===== config.mk =====
export PLATFORM = asap7
export DESIGN_NAME = mod179_sched
export DESIGN_NICKNAME = d
export VERILOG_FILES = /design/src/rtl/mod179_sched_pkg.sv /design/src/rtl/mod179_sched_rr_arbiter.sv /design/src/rtl/mod179_sched.sv
export SDC_FILE = /design/constraint.sdc
export NUM_CORES = 1
export LEC_CHECK = 0
export BUFFER_PORTS_ARGS = -buffer_cell BUFx4_ASAP7_75t_R
export CORE_UTILIZATION = 23
export CORNER = TC
export CTS_BUF_LIST = BUFx4_ASAP7_75t_R
export DETAILED_ROUTE_END_ITERATION = 6
export HOLD_SLACK_MARGIN = 6.0
export PLACE_DENSITY = 0.42
export SYNTH_ARGS = -nofsm -noshare
export SYNTH_HDL_FRONTEND = slang
export SYNTH_SLANG_ARGS = --single-unit

===== constraint.sdc =====
# times in ps, capacitances in fF
create_clock -name clk -period 680 [get_ports clk]
set_clock_uncertainty 10 [all_clocks]
set_input_delay 34 -clock clk [delete_from_list [all_inputs] [get_ports clk]]
set_output_delay 34 -clock clk [all_outputs]
set_load 1 [all_outputs]

===== src/rtl/mod179_sched_pkg.sv =====
// mod179_sched_pkg: shared state encoding and widths for the mod179 scheduler
package mod179_sched_pkg;
    typedef enum logic [1:0] {
        IDLE  = 2'b00,
        ISSUE = 2'b01,
        WAIT  = 2'b10
    } state_t;
    localparam logic [7:0] MOD179_M = 8'd179;
    localparam int OP_W  = 16;
    localparam int RES_W = 8;
endpackage


===== src/rtl/mod179_sched_rr_arbiter.sv =====
// rr_arbiter: combinational round-robin pick, first set request at or after ptr
module rr_arbiter #(
    parameter int N = 4
) (
    input  logic [N-1:0]         req,
    input  logic [$clog2(N)-1:0] ptr,
    output logic [$clog2(N)-1:0] winner,
    output logic                 valid
);
    localparam int PW = $clog2(N);
    // scan from the farthest offset down so the closest request to ptr wins
    always_comb begin
        winner = '0;
        valid  = |req;
        for (int k = N - 1; k >= 0; k--)
            if (req[(int'(ptr) + k) % N]) winner = PW'((int'(ptr) + k) % N);
    end
endmodule


===== src/rtl/mod179_sched.sv =====
// mod179_sched: round-robin sharing of one mod179 engine among NREQ requesters
module mod179_sched
    import mod179_sched_pkg::*;
#(
    parameter int NREQ    = 4,
    parameter int TIMEOUT = 64
) (
    input  logic               clk,
    input  logic               reset_n,
    input  logic [NREQ-1:0]    req,
    input  logic [OP_W*NREQ-1:0] x_in,
    output logic [NREQ-1:0]    gnt,
    output logic [NREQ-1:0]    rsp_valid,
    output logic [RES_W-1:0]   rsp_z,
    output logic               busy,
    output logic               err,
    output logic               eng_start,
    output logic [OP_W-1:0]    eng_x,
    input  logic               eng_done,
    input  logic [RES_W-1:0]   eng_z
);
    localparam int PW = $clog2(NREQ);
    localparam int WD = $clog2(TIMEOUT) + 1;
    state_t          state;
    logic [PW-1:0]   ptr, owner, winner, next_ptr;
    logic            win_valid;
    logic [WD-1:0]   wdog;
    logic [NREQ-1:0] owner_oh;
    rr_arbiter #(.N(NREQ)) u_arb (
        .req    (req),
        .ptr    (ptr),
        .winner (winner),
        .valid  (win_valid)
    );
    assign owner_oh  = {{(NREQ-1){1'b0}}, 1'b1} << owner;
    assign next_ptr  = (owner == PW'(NREQ - 1)) ? '0 : owner + 1'b1;
    assign eng_start = state == ISSUE;
    assign gnt       = eng_start ? owner_oh : '0;
    assign busy      = state != IDLE;
    // job FSM: pick, issue, wait for done or watchdog, return result to owner
    always_ff @(posedge clk or negedge reset_n) begin
        if (!reset_n) begin
            state     <= IDLE;
            ptr       <= '0;
            owner     <= '0;
            eng_x     <= '0;
            rsp_z     <= '0;
            rsp_valid <= '0;
            wdog      <= '0;
            err       <= 1'b0;
        end else begin
            rsp_valid <= '0;
            case (state)
                IDLE: if (win_valid) begin
                    owner <= winner;
                    eng_x <= x_in[OP_W*winner +: OP_W];
                    wdog  <= '0;
                    state <= ISSUE;
                end
                ISSUE: state <= WAIT;
                WAIT: if (eng_done) begin
                    rsp_z     <= eng_z;
                    rsp_valid <= owner_oh;
                    ptr       <= next_ptr;
                    state     <= IDLE;
                end else if (wdog == WD'(TIMEOUT - 1)) begin
                    err       <= 1'b1;
                    rsp_z     <= '0;
                    rsp_valid <= owner_oh;
                    ptr       <= next_ptr;
                    state     <= IDLE;
                end else begin
                    wdog <= (&wdog) ? wdog : wdog + 1'b1;
                end
                default: state <= IDLE;
            endcase
        end
    end
endmodule


===== asap7_excerpts/config.mk =====
# Some lines of asap7/config.mk
# A value set with ?= is a default, which the design's own settings replace.
export DONT_USE_CELLS          = *x1p*_ASAP7* *xp*_ASAP7*
export DONT_USE_CELLS          += SDF* ICG*
export MIN_ROUTING_LAYER       ?= M2
export MIN_CLK_ROUTING_LAYER   ?= M4
export MAX_ROUTING_LAYER       ?= M7

===== asap7_excerpts/tech.lef =====
# Some lines of asap7/lef/asap7_tech_1x_201209.lef
LAYER M1
  TYPE ROUTING ;
  DIRECTION VERTICAL ;
  PITCH 0.036 ;
  WIDTH 0.018 ;
END M1
LAYER M2
  TYPE ROUTING ;
  DIRECTION HORIZONTAL ;
  WIDTH 0.018 ;
  PITCH 0.045 0.036 ;
END M2
LAYER M3
  TYPE ROUTING ;
  DIRECTION VERTICAL ;
  PITCH 0.036 ;
  WIDTH 0.018 ;
END M3
LAYER M4
  TYPE ROUTING ;
  DIRECTION HORIZONTAL ;
  PITCH 0.048 ;
  WIDTH 0.024 ;
END M4
LAYER M5
  TYPE ROUTING ;
  DIRECTION VERTICAL ;
  PITCH 0.048 ;
  WIDTH 0.024 ;
END M5
LAYER M6
  TYPE ROUTING ;
  DIRECTION HORIZONTAL ;
  PITCH 0.064 ;
  WIDTH 0.032 ;
END M6
LAYER M7
  TYPE ROUTING ;
  DIRECTION VERTICAL ;
  PITCH 0.064 ;
  WIDTH 0.032 ;
  TYPE ROUTING ;
  DIRECTION VERTICAL ;
END M7
# Some lines of asap7/lef/asap7sc7p5t_28_R_1x_220121a.lef
SITE asap7sc7p5t
  CLASS CORE ;
  SIZE 0.054 BY 0.270 ;
END asap7sc7p5t

===== asap7_excerpts/setRC.tcl =====
# Some lines of asap7/setRC.tcl
# kohm/um and fF/um, for estimates until the routed wires are extracted.
set_layer_rc -layer M2 -resistance 4.62311E-02 -capacitance 1.84542E-01
set_layer_rc -layer M3 -resistance 3.63251E-02 -capacitance 1.53955E-01
set_layer_rc -layer M4 -resistance 2.03083E-02 -capacitance 1.89434E-01
set_layer_rc -layer M5 -resistance 1.93005E-02 -capacitance 1.71593E-01
set_layer_rc -layer M6 -resistance 1.18619E-02 -capacitance 1.76146E-01
set_layer_rc -layer M7 -resistance 1.25311E-02 -capacitance 1.47030E-01
set_wire_rc -signal -resistance 3.23151E-02 -capacitance 1.73323E-01
set_wire_rc -clock -resistance 5.13971E-02 -capacitance 1.44549E-01

===== asap7_excerpts/cells.lib =====
/* An excerpt, not the whole library; the values are those that the flow read. It holds, for a
   selection of cell families, the type with the most total area after synthesis of run 1. It also
   covers part of the worst setup path after synthesis of run 1. Some of that path's arcs have their
   delay table, in full. The other tables are samples, cut to their first index points. All files
   have the units and conditions of the first. Other cells, attributes and tables are omitted. */
/* asap7/lib/NLDM/asap7sc7p5t_AO_RVT_TT_nldm_211120.lib.gz */
library (asap7sc7p5t_AO_RVT_TT_nldm_211120) {
  delay_model : table_lookup;
  capacitive_load_unit (1,ff);
  leakage_power_unit : "1pW";
  time_unit : "1ps";
  voltage_unit : "1V";
  nom_temperature : 25;
  nom_voltage : 0.7;
  operating_conditions (PVT_0P7V_25C) {
    process : 1;
    temperature : 25;
    voltage : 0.7;
  }
  cell (AO221x1_ASAP7_75t_R) {
    area : 0.1458;
    leakage_power () {
      value : 116.07;
    }
    pin (Y) {
      direction : output;
      function : "(A1 * A2) + (B1 * B2) + (C)";
    }
    pin (A1) {
      direction : input;
      capacitance : 0.47191;
    }
    pin (A2) {
      direction : input;
      capacitance : 0.437606;
    }
    pin (B1) {
      direction : input;
      capacitance : 0.517836;
    }
    pin (B2) {
      direction : input;
      capacitance : 0.484954;
    }
    pin (C) {
      direction : input;
      capacitance : 0.481658;
    }
  }
}
/* asap7/lib/NLDM/asap7sc7p5t_INVBUF_RVT_TT_nldm_220122.lib.gz */
library (asap7sc7p5t_INVBUF_RVT_TT_nldm_211120) {
  lu_table_template (delay_template_7x7_x1) {
    variable_1 : input_net_transition;
    variable_2 : total_output_net_capacitance;
  }
  cell (INVx1_ASAP7_75t_R) {
    area : 0.04374;
    pin (Y) {
      direction : output;
      function : "!A";
      timing () {
        related_pin : "A";
        timing_sense : negative_unate;
        timing_type : combinational;
        cell_fall (delay_template_7x7_x1) {
          index_1 ("5, 10, 20, 40, 80, 160, 320");
          index_2 ("0.72, 1.44, 2.88, 5.76, 11.52, 23.04, 46.08");
          values ( \
            "6.00518, 8.39622, 13.0781, 22.4237, 41.1426, 78.379, 153.031", \
            "7.71302, 10.1596, 14.8368, 24.1492, 42.761, 80.0613, 154.617", \
            "10.1061, 13.3743, 18.4017, 27.697, 46.399, 83.5346, 158.105", \
            "13.269, 17.8226, 24.5832, 35.049, 53.655, 90.7296, 165.181", \
            "17.3575, 23.7179, 33.1966, 47.1425, 68.0362, 105.158, 179.514", \
            "22.5185, 31.2389, 44.3655, 63.7283, 92.1292, 134.491, 208.906", \
            "28.6074, 40.4989, 58.5851, 85.3283, 124.678, 182.428, 267.697" \
          );
        }
      }
    }
    pin (A) {
      direction : input;
      capacitance : 0.619928;
    }
  }
}
/* asap7/lib/NLDM/asap7sc7p5t_OA_RVT_TT_nldm_211120.lib.gz */
library (asap7sc7p5t_OA_RVT_TT_nldm_211120) {
  lu_table_template (delay_template_7x7_x1) {
    variable_1 : input_net_transition;
    variable_2 : total_output_net_capacitance;
  }
  cell (OA211x2_ASAP7_75t_R) {
    area : 0.11664;
    leakage_power () {
      value : 158.446;
    }
    pin (Y) {
      direction : output;
      function : "(A1 * B * C) + (A2 * B * C)";
    }
    pin (A1) {
      direction : input;
      capacitance : 0.488092;
    }
    pin (A2) {
      direction : input;
      capacitance : 0.516908;
    }
    pin (B) {
      direction : input;
      capacitance : 0.393812;
    }
    pin (C) {
      direction : input;
      capacitance : 0.404454;
    }
  }
  cell (OA21x2_ASAP7_75t_R) {
    area : 0.10206;
    pin (Y) {
      direction : output;
      function : "(A1 * B) + (A2 * B)";
      timing () {
        related_pin : "A2";
        timing_sense : positive_unate;
        timing_type : combinational;
        cell_fall (delay_template_7x7_x1) {
          index_1 ("5, 10, 20, 40, 80, 160, 320");
          index_2 ("1.44, 2.88, 5.76, 11.52, 23.04, 46.08, 92.16");
          values ( \
            "23.7496, 27.2029, 32.9431, 43.0255, 62.0723, 99.6304, 174.522", \
            "25.1128, 28.5773, 34.3032, 44.415, 63.4473, 101.005, 175.893", \
            "28.2634, 31.7266, 37.4671, 47.5623, 66.6215, 104.268, 179.098", \
            "34.282, 37.7652, 43.53, 53.5663, 72.6427, 110.264, 185.039", \
            "42.9291, 46.6267, 52.5942, 62.9456, 82.053, 119.585, 194.456", \
            "55.0393, 59.0121, 65.3016, 75.7632, 95.0174, 132.842, 207.39", \
            "71.4792, 75.9554, 82.7653, 93.5677, 112.82, 150.28, 225.441" \
          );
        }
      }
    }
    pin (A1) {
      direction : input;
      capacitance : 0.554684;
    }
    pin (A2) {
      direction : input;
      capacitance : 0.584891;
    }
    pin (B) {
      direction : input;
      capacitance : 0.572654;
    }
  }
}
/* asap7/lib/NLDM/asap7sc7p5t_SEQ_RVT_TT_nldm_220123.lib */
library (asap7sc7p5t_SEQ_RVT_TT_nldm_220123) {
  power_lut_template (passive_power_template_7x1) {
    variable_1 : input_transition_time;
  }
  cell (DFFASRHQNx1_ASAP7_75t_R) {
    area : 0.37908;
    leakage_power () {
      value : 288.555;
    }
    pin (QN) {
      direction : output;
      function : "IQN";
    }
    pin (CLK) {
      direction : input;
      capacitance : 0.462899;
      internal_power () {
        when : "(!D * !RESETN * !SETN * !QN)";
        rise_power (passive_power_template_7x1) {
          index_1 ("5, 10");
          values ( \
            "0.267014, 0.264108" \
          );
        }
      }
    }
    pin (D) {
      direction : input;
      capacitance : 0.561679;
    }
    pin (RESETN) {
      direction : input;
      capacitance : 0.73979;
    }
    pin (SETN) {
      direction : input;
      capacitance : 1.07945;
    }
    ff (IQN,IQNN) {
      clear : "!SETN";
      clocked_on : "CLK";
      next_state : "!D";
      preset : "!RESETN";
    }
  }
}
/* asap7/lib/NLDM/asap7sc7p5t_SIMPLE_RVT_TT_nldm_211120.lib.gz */
library (asap7sc7p5t_SIMPLE_RVT_TT_nldm_211120) {
  lu_table_template (delay_template_7x7_x1) {
    variable_1 : input_net_transition;
    variable_2 : total_output_net_capacitance;
  }
  power_lut_template (power_template_7x7_x1) {
    variable_1 : input_transition_time;
    variable_2 : total_output_net_capacitance;
  }
  cell (AND2x2_ASAP7_75t_R) {
    area : 0.08748;
    leakage_power () {
      value : 149.786;
    }
    pin (Y) {
      direction : output;
      function : "(A * B)";
      internal_power () {
        related_pin : "B";
        rise_power (power_template_7x7_x1) {
          index_1 ("5, 10");
          index_2 ("1.44, 2.88, 5.76");
          values ( \
            "0.175097, 0.183024, 0.191141", \
            "0.171715, 0.179555, 0.187858" \
          );
        }
      }
    }
    pin (A) {
      direction : input;
      capacitance : 0.483326;
    }
    pin (B) {
      direction : input;
      capacitance : 0.526322;
    }
  }
  cell (OR4x1_ASAP7_75t_R) {
    area : 0.10206;
    pin (Y) {
      direction : output;
      function : "(A) + (B) + (C) + (D)";
      timing () {
        related_pin : "D";
        timing_sense : positive_unate;
        timing_type : combinational;
        cell_fall (delay_template_7x7_x1) {
          index_1 ("5, 10, 20, 40, 80, 160, 320");
          index_2 ("0.72, 1.44, 2.88, 5.76, 11.52, 23.04, 46.08");
          values ( \
            "36.674, 40.7448, 47.3437, 58.3922, 78.1093, 115.792, 190.54", \
            "37.6846, 41.7428, 48.3407, 59.393, 79.099, 116.809, 191.546", \
            "39.549, 43.6281, 50.2253, 61.2706, 80.98, 118.685, 193.412", \
            "42.9612, 47.0284, 53.5922, 64.6341, 84.3385, 122.039, 196.768", \
            "47.8582, 52.0525, 58.8766, 70.0989, 89.9795, 127.712, 202.461", \
            "54.7942, 59.236, 66.3184, 77.8726, 98.0583, 136.125, 210.858", \
            "65.7483, 70.5089, 78.165, 90.1969, 110.737, 148.931, 224.166" \
          );
        }
      }
    }
    pin (A) {
      direction : input;
      capacitance : 0.596175;
    }
    pin (B) {
      direction : input;
      capacitance : 0.551855;
    }
    pin (C) {
      direction : input;
      capacitance : 0.547777;
    }
    pin (D) {
      direction : input;
      capacitance : 0.567232;
    }
  }
}

# Word level (Yosys, flattened, before mapping)
# Index checks and enable logic that the tools add are counted.
# op_classes
addsub,5
n_mul,0
magnitude_cmp,4
n_bitwise,4
n_eq_ne,9
n_shift,2
muxes,33
n_reduce_logical,14
n_div,0
# ops
cell,count
variable part select 64 x 7 -> 16 bit,1
2-to-1 mux 7 bit,4
2-to-1 mux 2 bit,10
2-to-1 mux 4 bit,4
2-to-1 mux 8 bit,2
one-hot mux 7 bit (2 select lines),1
< comparator 3 x 4 -> 1 bit (second input constant),3
binary-select mux 1 bit (select 2 bit),4
adder 7 x 1 -> 7 bit (second input constant),1
== test 7 x 6 -> 1 bit (second input constant),1
2-to-1 mux 1 bit,7
AND reduction 7 bit,1
!= test 2 bit (second input constant),3
one-hot mux 2 bit (3 select lines),1
AND reduction 2 bit,3
nonzero test 2 bit,3
OR reduction 2 bit,3
AND reduction 5 bit,1
adder 2 x 1 -> 2 bit (second input constant),2
adder 2 bit (second input constant),2
== test 2 bit (second input constant),2
OR reduction 4 bit,1
left shift 1 x 2 -> 4 bit (first input constant),1
AND 1 bit (first input constant),3
other kinds (7),7
# totals
wordCells,79
n_memories,0
in_bits,79
mem_bits_ro,0
out_inout_bits,35
ram_bits,0
register_bits,42
latchBits,0

# Longest topological paths before layout
# Gate-level depths: netlist of run 1.
# logic_depth
word_depth,11
ltp_mapped,7
mapped_depth_nobuf,5

# Modules after synthesis
# From an unflattened synthesis of run 1, not the netlist that was laid out.
# hier_totals
hier_cells,302
hier_area_um2,37.908
# modules_own_cells
mod,instances,area_each_um2,cells_per_inst,seq_area_each_um2
mod179_sched,1,36.625,288,15.921
rr_arbiter,1,1.283,14,0.000

# Least setup slack after synthesis of run 1
# Ideal clock, no wire load.
# synth_path
kind,register to register
from,register state[0]
to,register wdog[3]
t_arrival_ps,231.4
slack_ps,410.6
required_ps,642.1
setup_time_ps,27.9
path_buffers,0
synth_period_minus_slack_ps,269.4
path_stages_with_launch,6
path_cell_list,DFFASRHQNx1 -> INVx1 -> OR3x1 -> OA21x2 -> OR4x1 -> OAI21x1
# synth_via
elab_chain_len,3
elab_cells_between_ends,9
classes_between,eq/ne (5); mux (1); reduce/logical (3)
# synth_rtl
element,line,source
start: declaration,mod179_sched.sv:24,state_t state;
start signal: assignment,mod179_sched.sv:43,state <= IDLE;
start signal: assignment,mod179_sched.sv:58,state <= ISSUE;
start signal: assignment,mod179_sched.sv:60,ISSUE: state <= WAIT;
== test 2 bit / zero test 2 bit (equally long branches),mod179_sched.sv:53,case (state)
"!= test 2 bit (no source line), or another cell as far along",-,
AND reduction 5 bit (no source line),-,
end signal: assignment,mod179_sched.sv:73,wdog <= (&wdog) ? wdog : wdog + 1'b1;
end: declaration,mod179_sched.sv:27,logic [WD-1:0] wdog;
# Parallel ways exist; a longest one is shown, timed or not.
# A chain may end at the register's enable or synchronous reset.

# Worst setup path in the final report of run 1
# layout_path
from,register state[1]
to,register eng_x[3]
# layout_via
elab_chain_len,2
# layout_rtl
element,line,source
zero test 2 bit,mod179_sched.sv:53,
AND reduction 2 bit (no source line),-,
end signal: assignment,mod179_sched.sv:56,eng_x <= x_in[OP_W*winner +: OP_W];
end: declaration,mod179_sched.sv:18,"output logic [OP_W-1:0] eng_x,"
# No other way between the ends.

# Use of the excerpt's cells after synthesis of run 1
# synth_cells_by_type
cell,count,area_um2
DFFASRHQNx1,42,15.921
AND2x2,38,3.324
AO221x1,17,2.479
OA211x2,17,1.983
INVx1,42,1.837
OA21x2,6,0.612
OR4x1,3,0.306
other types (23),107,11.387
total,272,37.850

# Slew, load and delay along the worst setup path after synthesis of run 1
# Ideal clock, no wire load.
# synth_launch
kind,register to register
launch_clk_at_ps,0.0
# synth_path_arcs
cell,pins,edge_in_out,input_transition_ps,output_load_fF,arc_delay_ps
DFFASRHQNx1,CLK -> QN,rise -> rise,0.0,5.71,77.1
INVx1,A -> Y,rise -> fall,62.8,2.16,25.4
OR3x1,C -> Y,fall -> fall,28.5,2.55,40.9
OA21x2,A2 -> Y,fall -> fall,24.1,4.47,36.2
OR4x1,D -> Y,fall -> fall,21.5,1.25,42.8
OAI21x1,B -> Y,fall -> rise,17.9,0.56,9.1
# synth_capture
t_arrival_ps,231.4
required_ps,642.1
slack_ps,410.6

==> results.json, run 1 <==
{
  "outcome": "finished clean",
  "postCtsResizedCells": 0,
  "max_stage_delay_ps": 93,
  "portBuffers": 113,
  "endpoint_kind": "flop",
  "synthXorXnorAreaFrac_pct": 0,
  "timing.final.hold_violations": 0,
  "synth_comb_area_leader": "compound AO/OA/AOI/OAI gates",
  "ys_seq_area_share_pct": 42.1,
  "critical_path_depth": 4,
  "synthToLayoutAreaGrowth_pct": 43.5,
  "min_from": "eng_done",
  "avgSynthCellArea_um2": 0.139,
  "start_kind": "flop",
  "power_density_nw_per_um2": 7540,
  "cts.clk_slew.worst_paths_ps": 23,
  "netlist_top_cells_count": "DFFASRHQNx1 (42), INVx1 (42), AND2x2 (38)",
  "hpwl_um": 768,
  "required_ps": 710,
  "period_minus_slack_ps": 341,
  "worstMarginPinSlew_ps": 197,
  "grt_pass1_vias": 3103,
  "hold_depth": 3,
  "critical_path.max_fanout": 20,
  "cellLeakagePower_nw": 38.8,
  "clk_latency_ps": 56,
  "yosysWarnings": 1,
  "crit_family": "compound AO/OA/AOI/OAI gates",
  "preCtsSetupSlack_ps": 329,
  "overflow": 0,
  "crit_buf_inv": 0,
  "vias_per_cell": 5.91,
  "critPathKind": "flop to flop",
  "vias": 3122,
  "hp-class": "input port to flop",
  "wl_m2_um": 378,
  "ys.flop_type": "DFFASRHQNx1",
  "fin_nets": 513,
  "cap_violations": 0,
  "ys_async_sr_fraction_pct": 100,
  "numCtsBuffers": 5,
  "synthTopCellsByArea": "DFFASRHQNx1 (42%), AND2x2 (8.8%), AO221x1 (6.5%)",
  "die_area_um2": 220,
  "gp_congestion": 0.533,
  "hold_buffers": 18,
  "setup_tns_ps": 0,
  "synth_cell_types": 30,
  "slowest_stage": "DFFASRHQNx1",
  "clkSinkCount": 42,
  "finalWirelength_mm": 1.02,
  "core_um2": 162,
  "holdPathEnd": "rsp_z[0]$_DFFE_PN0P_",
  "drc": 0,
  "start_util_pct": 23.3,
  "wl_per_cell_um": 1.93,
  "multiInputGateArea_um2": 18.2,
  "drt_iter0_markers": 86,
  "grt_pass1_wl_mm": 1.63,
  "peakVddDrop_mv": 1.15,
  "synthCells": 272,
  "cp_cell_sequence": "NAND3x2, AO211x2, AO221x1, OA211x2",
  "grtUsageTotal_pct": 5.71,
  "route.m3.wl_um": 453,
  "die_h_um": 14.8,
  "max_freq_mhz": 2930,
  "synth-simple-area-share_pct": 21.2,
  "cts_setup_buffers": 0,
  "synth_top_area_share_pct": 42.1,
  "critical_path_arrival_ps": 370,
  "setup_viol": 0,
  "ff2ff_path_depth": 4,
  "synth-seq-cells": 42,
  "synth_fa_ha_area_share_pct": 0,
  "syn_area_um2": 37.9,
  "r2r_slack_ps": 339,
  "drive_gt1_share_pct": 48.2,
  "ant_nets": 0,
  "cts_tree": "done",
  "r2r-start": "state[1]$_DFFE_PN0P_",
  "rsz0062_at_grt": "no",
  "drv_slew": 0,
  "n_antenna_cell": 0,
  "root_buffer": "BUFx4",
  "clock_path_buffers": 2,
  "slew_headroom_pct": 38.6,
  "r2r-end": "eng_x[3]$_DFFE_PN0P_",
  "grt_max_degree": 43,
  "num_io_pins": 114,
  "seqCellArea_um2": 15.9,
  "synth_compound_area_share_pct": 26.9,
  "drt_first_pass_iters": 4,
  "fill_cells": 808,
  "cts_max_level": 2,
  "fin_ws_ps": 339,
  "die-width_um": 14.8,
  "fp-row-count": 47,
  "yosysTopAreaCell": "DFFASRHQNx1",
  "post-route-period-util_pct": 50.1,
  "m4RoutedLength_um": 155
}
[worst max path at each step]
stage | from | endpoint | slack, ps
after CTS | state[1]$_DFFE_PN0P_ | eng_x[3]$_DFFE_PN0P_ | 335
after detailed placement | req[0] | eng_x[3]$_DFFE_PN0P_ | 329
final | state[1]$_DFFE_PN0P_ | eng_x[3]$_DFFE_PN0P_ | 339
after global placement | req[3] | eng_x[3]$_DFFE_PN0P_ | 333
after global routing | state[1]$_DFFE_PN0P_ | eng_x[4]$_DFFE_PN0P_ | 326
after floorplan | state[0]$_DFFE_PN0P_ | wdog[3]$_DFFE_PN0P_ | 411
[metal layers]
layer	track usage (%)	part of all wire (%)	vias up
M1	-	-	1223
M2	11.7	37	1667
M3	10.5	44	191
M4	4.44	15	41
M5	1.49	3.1	0
M6	0	0	0
M7	0	0	-
[layout by cell type (no fill, tap or decap), drive strengths merged]
| master | synthesis | final |
|---|---|---|
| OA21 | 6 | 6 |
| INV | 43 | 43 |
| AO22 | 16 | 16 |
| OA31 | 1 | 1 |
| TIEHI | 1 | 42 |
| OAI21 | 4 | 4 |
| DFFASRHQN | 42 | 42 |
| AO21 | 7 | 7 |
| OA211 | 17 | 17 |
| AO211 | 1 | 1 |
| OR4 | 3 | 3 |
| AO32 | 8 | 8 |
| AND2 | 38 | 38 |
| AND4 | 1 | 1 |
| AO221 | 17 | 17 |
| OR3 | 4 | 4 |
| NAND3 | 1 | 1 |
| AOI21 | 3 | 3 |
| NOR2 | 5 | 5 |
| AND3 | 8 | 8 |
| NAND2 | 23 | 23 |
| AOI221 | 1 | 1 |
| BUF | 17 | 138 |
| OR2 | 5 | 5 |
[flip-flops by register name, summed over array words and instances, names as in the netlist]
name,flops
owner,2
wdog,7
state,2
ptr,2
err,1
eng_x,16
rsp_z,8
rsp_valid,4
[kinds of logic after synthesis]
logic type      count (synthesis)
other cells                     1
compound gates                 81
simple gates                   88
buf+inv                        60
flops                          42
[metrics by stage]
step,instances,hold WS [ps],util [%],instance area [um2],total power [mW]
2_1_floorplan,313,2.84,-,39.6,0.302
3_3_place_gp,503,46.9,32.2,52.3,0.365
3_5_place_dp,503,46.8,32.2,52.3,0.365
4_1_cts,528,21.1,33.4,54.3,0.415
5_1_grt,528,20.4,33.4,54.3,0.430
6_report,528,21.8,33.4,54.3,0.410
[cell type report]
type / instances / area share, %
clock buffers: 7 / 1.32
inverters: 43 / 3.73
multi-input cells: 169 / 33.5
flip-flops and latches: 42 / 29.3
well taps: 94 / 5.05
tie cells: 42 / 3.38
repair buffers: 131 / 23.7
[worst register-to-register path: stages (launching register included)]
cell	delay, ps
DFFASRHQNx1	93
NAND3x2	86
AO211x2	75
AO221x1	35
OA211x2	27
[power by group]
group / leakage, nW / switching, mW / internal [mW]
clock: 0.836 / 0.0228 / 0.0186
sequential: 7.14 / 0.0255 / 0.109
combinational: 30.8 / 0.104 / 0.129
total: 38.8 / 0.152 / 0.257
Note: power is estimated with default switching activity, not from simulation.
==> run 2: changes to the inputs <==
clock period = 330 ps   (was 680 ps; I/O delays follow)
==> results.json, run 2 (synthesis results as in run 1) <==
{
  "cts_tree": "done",
  "cellLeakagePower_nw": 40.8,
  "start_util_pct": 23.3,
  "vias_per_cell": 5.66,
  "crit_buf_inv": 0,
  "cts.clk_slew.worst_paths_ps": 24,
  "slowest_stage": "DFFASRHQNx1",
  "gp_congestion": 0.532,
  "fin_nets": 537,
  "n_antenna_cell": 0,
  "hpwl_um": 786,
  "fp-row-count": 47,
  "place_area_um2": 52.8,
  "clock_path_buffers": 2,
  "grt_pass1_vias": 3251,
  "final_util_pct": 34.6,
  "critical_path_depth": 5,
  "required_ps": 359,
  "clkSinkCount": 42,
  "endpoint_kind": "flop",
  "overflow": 0,
  "ff2ff_path_depth": 5,
  "grt_max_degree": 43,
  "portBuffers": 113,
  "synthToLayoutAreaGrowth_pct": 48.4,
  "cts_max_level": 2,
  "grtUsageTotal_pct": 5.73,
  "setup_tns_ps": 0,
  "r2r-start": "ptr[0]$_DFFE_PN0P_",
  "postCtsResizedCells": 0,
  "die-width_um": 14.8,
  "critPathCapture": "eng_x[12]$_DFFE_PN0P_",
  "crit_top_cell": "OA211x2",
  "numCtsBuffers": 5,
  "die_h_um": 14.8,
  "largest-register": "eng_x",
  "drt_first_pass_iters": 4,
  "worstMarginPinSlew_ps": 187,
  "drt_iter0_markers": 84,
  "start_kind": "flop",
  "max_stage_delay_ps": 83,
  "critical_path.max_fanout": 32,
  "multiInputGateArea_um2": 18.2,
  "layout_common_cells": "BUFx4 (120), INVx1 (42), DFFASRHQNx1 (42), TIEHIx1 (42), AND2x2 (38)",
  "core_um2": 162,
  "vias": 3125,
  "clk_latency_ps": 56,
  "fin_cells": 552,
  "drc": 0,
  "cp_cell_sequence": "NAND2x1, OA211x2, OR2x2, AO22x1, OA211x2",
  "cap_violations": 0,
  "peakVddDrop_mv": 2.53,
  "seqCellArea_um2": 15.9,
  "crit_family": "compound AO/OA/AOI/OAI gates",
  "drv_slew": 0,
  "largest_reg_flops": 16,
  "num_io_pins": 114,
  "outcome": "finished clean",
  "hp-class": "input port to flop",
  "cts_setup_buffers": 0,
  "drive_gt1_share_pct": 50.9,
  "critPathKind": "flop to flop",
  "fill_cells": 858,
  "fin_area_um2": 56.2,
  "timing.final.hold_violations": 0,
  "slew_headroom_pct": 41.6,
  "setup_viol": 0,
  "ant_nets": 0,
  "hold_buffers": 37,
  "critical_path_arrival_ps": 328,
  "crit_start": "ptr[0]$_DFFE_PN0P_",
  "root_buffer": "BUFx4",
  "hold_depth": 3,
  "period_minus_slack_ps": 299,
  "r2r_slack_ps": 31,
  "wl_per_cell_um": 1.85,
  "r2r-end": "eng_x[12]$_DFFE_PN0P_",
  "die_area_um2": 220,
  "numPlacedInstances": 508,
  "grt_pass1_wl_mm": 1.63,
  "power_density_nw_per_um2": 15200,
  "max_freq_mhz": 3350,
  "final_common_cell": "BUFx4",
  "post-route-period-util_pct": 90.5,
  "largestRegisters": "eng_x x16, rsp_z x8, wdog x7",
  "finalWirelength_mm": 1.02,
  "rsz0062_at_grt": "no"
}
## run 2: cell type report
class / count / area share [%]
inverter: 43 / 3.61
tap: 94 / 4.88
clock buffer: 7 / 1.27
tie: 42 / 3.27
multi-input combinational: 169 / 32.4
sequential: 42 / 28.3
timing repair buffer: 155 / 26.2
## run 2: where the power goes
part / leakage, nW / switching, mW / internal, mW
Clock: 0.836 / 0.0456 / 0.0382
Sequential: 7.14 / 0.0525 / 0.225
Combinational: 32.8 / 0.218 / 0.277
## run 2: worst min-delay path by stage
stage,end,start,slack (ps)
floorplan,eng_x[0]$_DFFE_PN0P_,reset_n,-15
global placement,rsp_valid[2]$_DFF_PN0_,reset_n,32
detailed placement,rsp_z[5]$_DFFE_PN0P_,reset_n,31
CTS,eng_x[14]$_DFFE_PN0P_,x_in[14],6
global route,eng_x[14]$_DFFE_PN0P_,x_in[14],6
finish,eng_x[14]$_DFFE_PN0P_,x_in[14],8
## run 2: metrics by stage
step	power, mW	worst slack (ps)	hold WS (ps)
final	0.856	31.3	8.22
after CTS	0.868	34.4	6.04
after global routing	0.898	22.3	6.21
after global placement	0.762	38.9	32.0
after floorplan	0.622	60.6	-14.7
after detailed placement	0.762	37.9	31.1
## run 2: layer usage
layer	GRT usage, %	vias to the layer above	wire, um
M6	0	0	0
M4	4.30	40	146
M2	11.4	1632	380
M3	10.8	182	457
M1	-	1271	-
M5	1.60	0	34
M7	0	-	0
## run 2: worst reg2reg max path, stage delays in order (launching register included)
cell         delay (ps)
DFFASRHQNx1          83
NAND2x1              24
OA211x2              32
OR2x2                58
AO22x1               47
OA211x2              27
==> run 3: changes to the inputs <==
==> constraint.sdc (replaced) <==
# times in ps, capacitances in fF
create_clock -name clk -period 330 [get_ports clk]
set_clock_uncertainty 10 [all_clocks]
set_input_delay 33 -clock clk [delete_from_list [all_inputs] [get_ports clk]]
set_output_delay 33 -clock clk [all_outputs]
set_load 1 [all_outputs]
==> results.json, run 3 (synthesis results as in run 1) <==
{
  "outcome": "finished clean",
  "fin_nets": 517,
  "final_common_cell": "BUFx4",
  "power_switching_mw": 0.316,
  "drive_gt1_share_pct": 48.7,
  "n_antenna_cell": 0,
  "num_io_pins": 114,
  "hold_depth": 3,
  "gp_congestion": 0.537,
  "grtUsageTotal_pct": 5.67,
  "endpoint_kind": "flop",
  "layout_common_cells": "BUFx4 (119), INVx1 (42), DFFASRHQNx1 (42), TIEHIx1 (42), AND2x2 (38)",
  "r2r-start": "ptr[0]$_DFFE_PN0P_",
  "fp-row-count": 47,
  "portBuffers": 113,
  "worstMarginPinSlew_ps": 189,
  "ant_nets": 0,
  "drc": 0,
  "cts.clk_slew.worst_paths_ps": 24,
  "cellLeakagePower_nw": 39.3,
  "critPathKind": "flop to flop",
  "die-width_um": 14.8,
  "m4RoutedLength_um": 136,
  "die_area_um2": 220,
  "setup_viol": 0,
  "period_minus_slack_ps": 293,
  "drt_iter0_markers": 72,
  "fin_hold_ws_ps": 20.3,
  "clkSinkCount": 42,
  "r2r_slack_ps": 37,
  "grt_pass1_vias": 3057,
  "synthToLayoutAreaGrowth_pct": 44.6,
  "ff2ff_path_depth": 5,
  "hp-class": "input port to flop",
  "critical_path_arrival_ps": 324,
  "largestRegisters": "eng_x x16, rsp_z x8, wdog x7",
  "timing.final.hold_violations": 0,
  "min_from": "eng_done",
  "critical_path.max_fanout": 32,
  "cts_tree": "done",
  "drv_slew": 0,
  "clock_path_buffers": 2,
  "cts_max_level": 2,
  "slew_headroom_pct": 41.0,
  "hpwl_um": 781,
  "postCtsResizedCells": 0,
  "overflow": 0,
  "clk_latency_ps": 57,
  "numCtsBuffers": 5,
  "drt_first_pass_iters": 3,
  "finalWirelength_mm": 1.02,
  "wl_m2_um": 404,
  "start_util_pct": 23.3,
  "vias_per_cell": 5.84,
  "route.m3.wl_um": 440,
  "required_ps": 360,
  "power_density_nw_per_um2": 15500,
  "p_clk_share_pct": 9.7,
  "holdPathEnd": "rsp_z[0]$_DFFE_PN0P_",
  "largest_reg_flops": 16,
  "setup_tns_ps": 0,
  "post-route-period-util_pct": 88.9,
  "grt_max_degree": 43,
  "pwr-share-comb_pct": 57.7,
  "rsz0062_at_grt": "no",
  "largest-register": "eng_x",
  "vias": 3111,
  "cap_violations": 0,
  "grt_pass1_wl_mm": 1.61,
  "core_um2": 162,
  "die_h_um": 14.8,
  "power_frac_seq_pct": 32.6,
  "start_kind": "flop",
  "root_buffer": "BUFx4",
  "r2r-end": "eng_x[15]$_DFFE_PN0P_",
  "max_freq_mhz": 3410,
  "p_sw_share_pct": 37.3,
  "peakVddDrop_mv": 2.72,
  "p_int_mw": 0.532,
  "wl_per_cell_um": 1.91
}
==> run 3: worst max-delay path, stage by stage, from the launching register on <==
cell and delay [ps]:
DFFASRHQNx1 82, NAND2x1 22, OA211x2 32, OR2x2 54, AO221x1 40, OA211x2 27
==> run 3: what timing repair did <==
item | in CTS | in global routing
setup buffers | 0 | 0
hold buffers | 18 | 0
hold endpoints to repair | 50 | 0
==> run 3: metrics by stage <==
stage               setup slack (ps)  utilization (%)  power, mW  instance area, um2  cells
floorplan                       60.6                -      0.622                39.6    313
global placement                40.7             32.4      0.756                52.7    507
detailed placement              38.2             32.4      0.759                52.7    507
CTS                             35.7             33.7      0.860                54.7    533
global route                    25.1             33.7      0.893                54.7    533
finish                          36.5             33.7      0.848                54.7    533
==> run 3: power groups by stage <==
stage,Sequential (mW),Clock (mW),Combinational [mW]
6_report,0.276,0.0826,0.489
5_1_grt,0.281,0.0902,0.521
4_1_cts,0.277,0.0871,0.496
3_5_place_dp,0.282,0,0.477
3_3_place_gp,0.281,0,0.476
2_1_floorplan,0.271,0,0.350
==> run 3: worst max-delay path by stage <==
stage / cells after the start / to / from
final: 5 / eng_x[15]$_DFFE_PN0P_ / ptr[0]$_DFFE_PN0P_
after global routing: 4 / gnt[2] / state[0]$_DFFE_PN0P_
after CTS: 4 / gnt[2] / state[0]$_DFFE_PN0P_
after detailed placement: 7 / eng_x[5]$_DFFE_PN0P_ / req[0]
after global placement: 7 / eng_x[3]$_DFFE_PN0P_ / req[3]
after floorplan: 5 / wdog[3]$_DFFE_PN0P_ / state[0]$_DFFE_PN0P_
==> run 3: cell type report <==
class                   count  area (um2)
multi-input cells         169        18.2
tie cells                  42        1.84
repair buffers            135        13.3
clock buffers               6       0.612
well taps                  94        2.74
clock inverters             2       0.117
flip-flops and latches     42        15.9
fillers                   803         108
inverters                  43        2.03
==> run 3: per-layer routing <==
layer	vias up	track usage, %	part of all wire (%)
M1	1232	-	-
M5	0	1.56	3.5
M7	-	0	0
M6	0	0	0
M3	180	10.1	43
M4	42	4.20	13
M2	1657	12.1	40
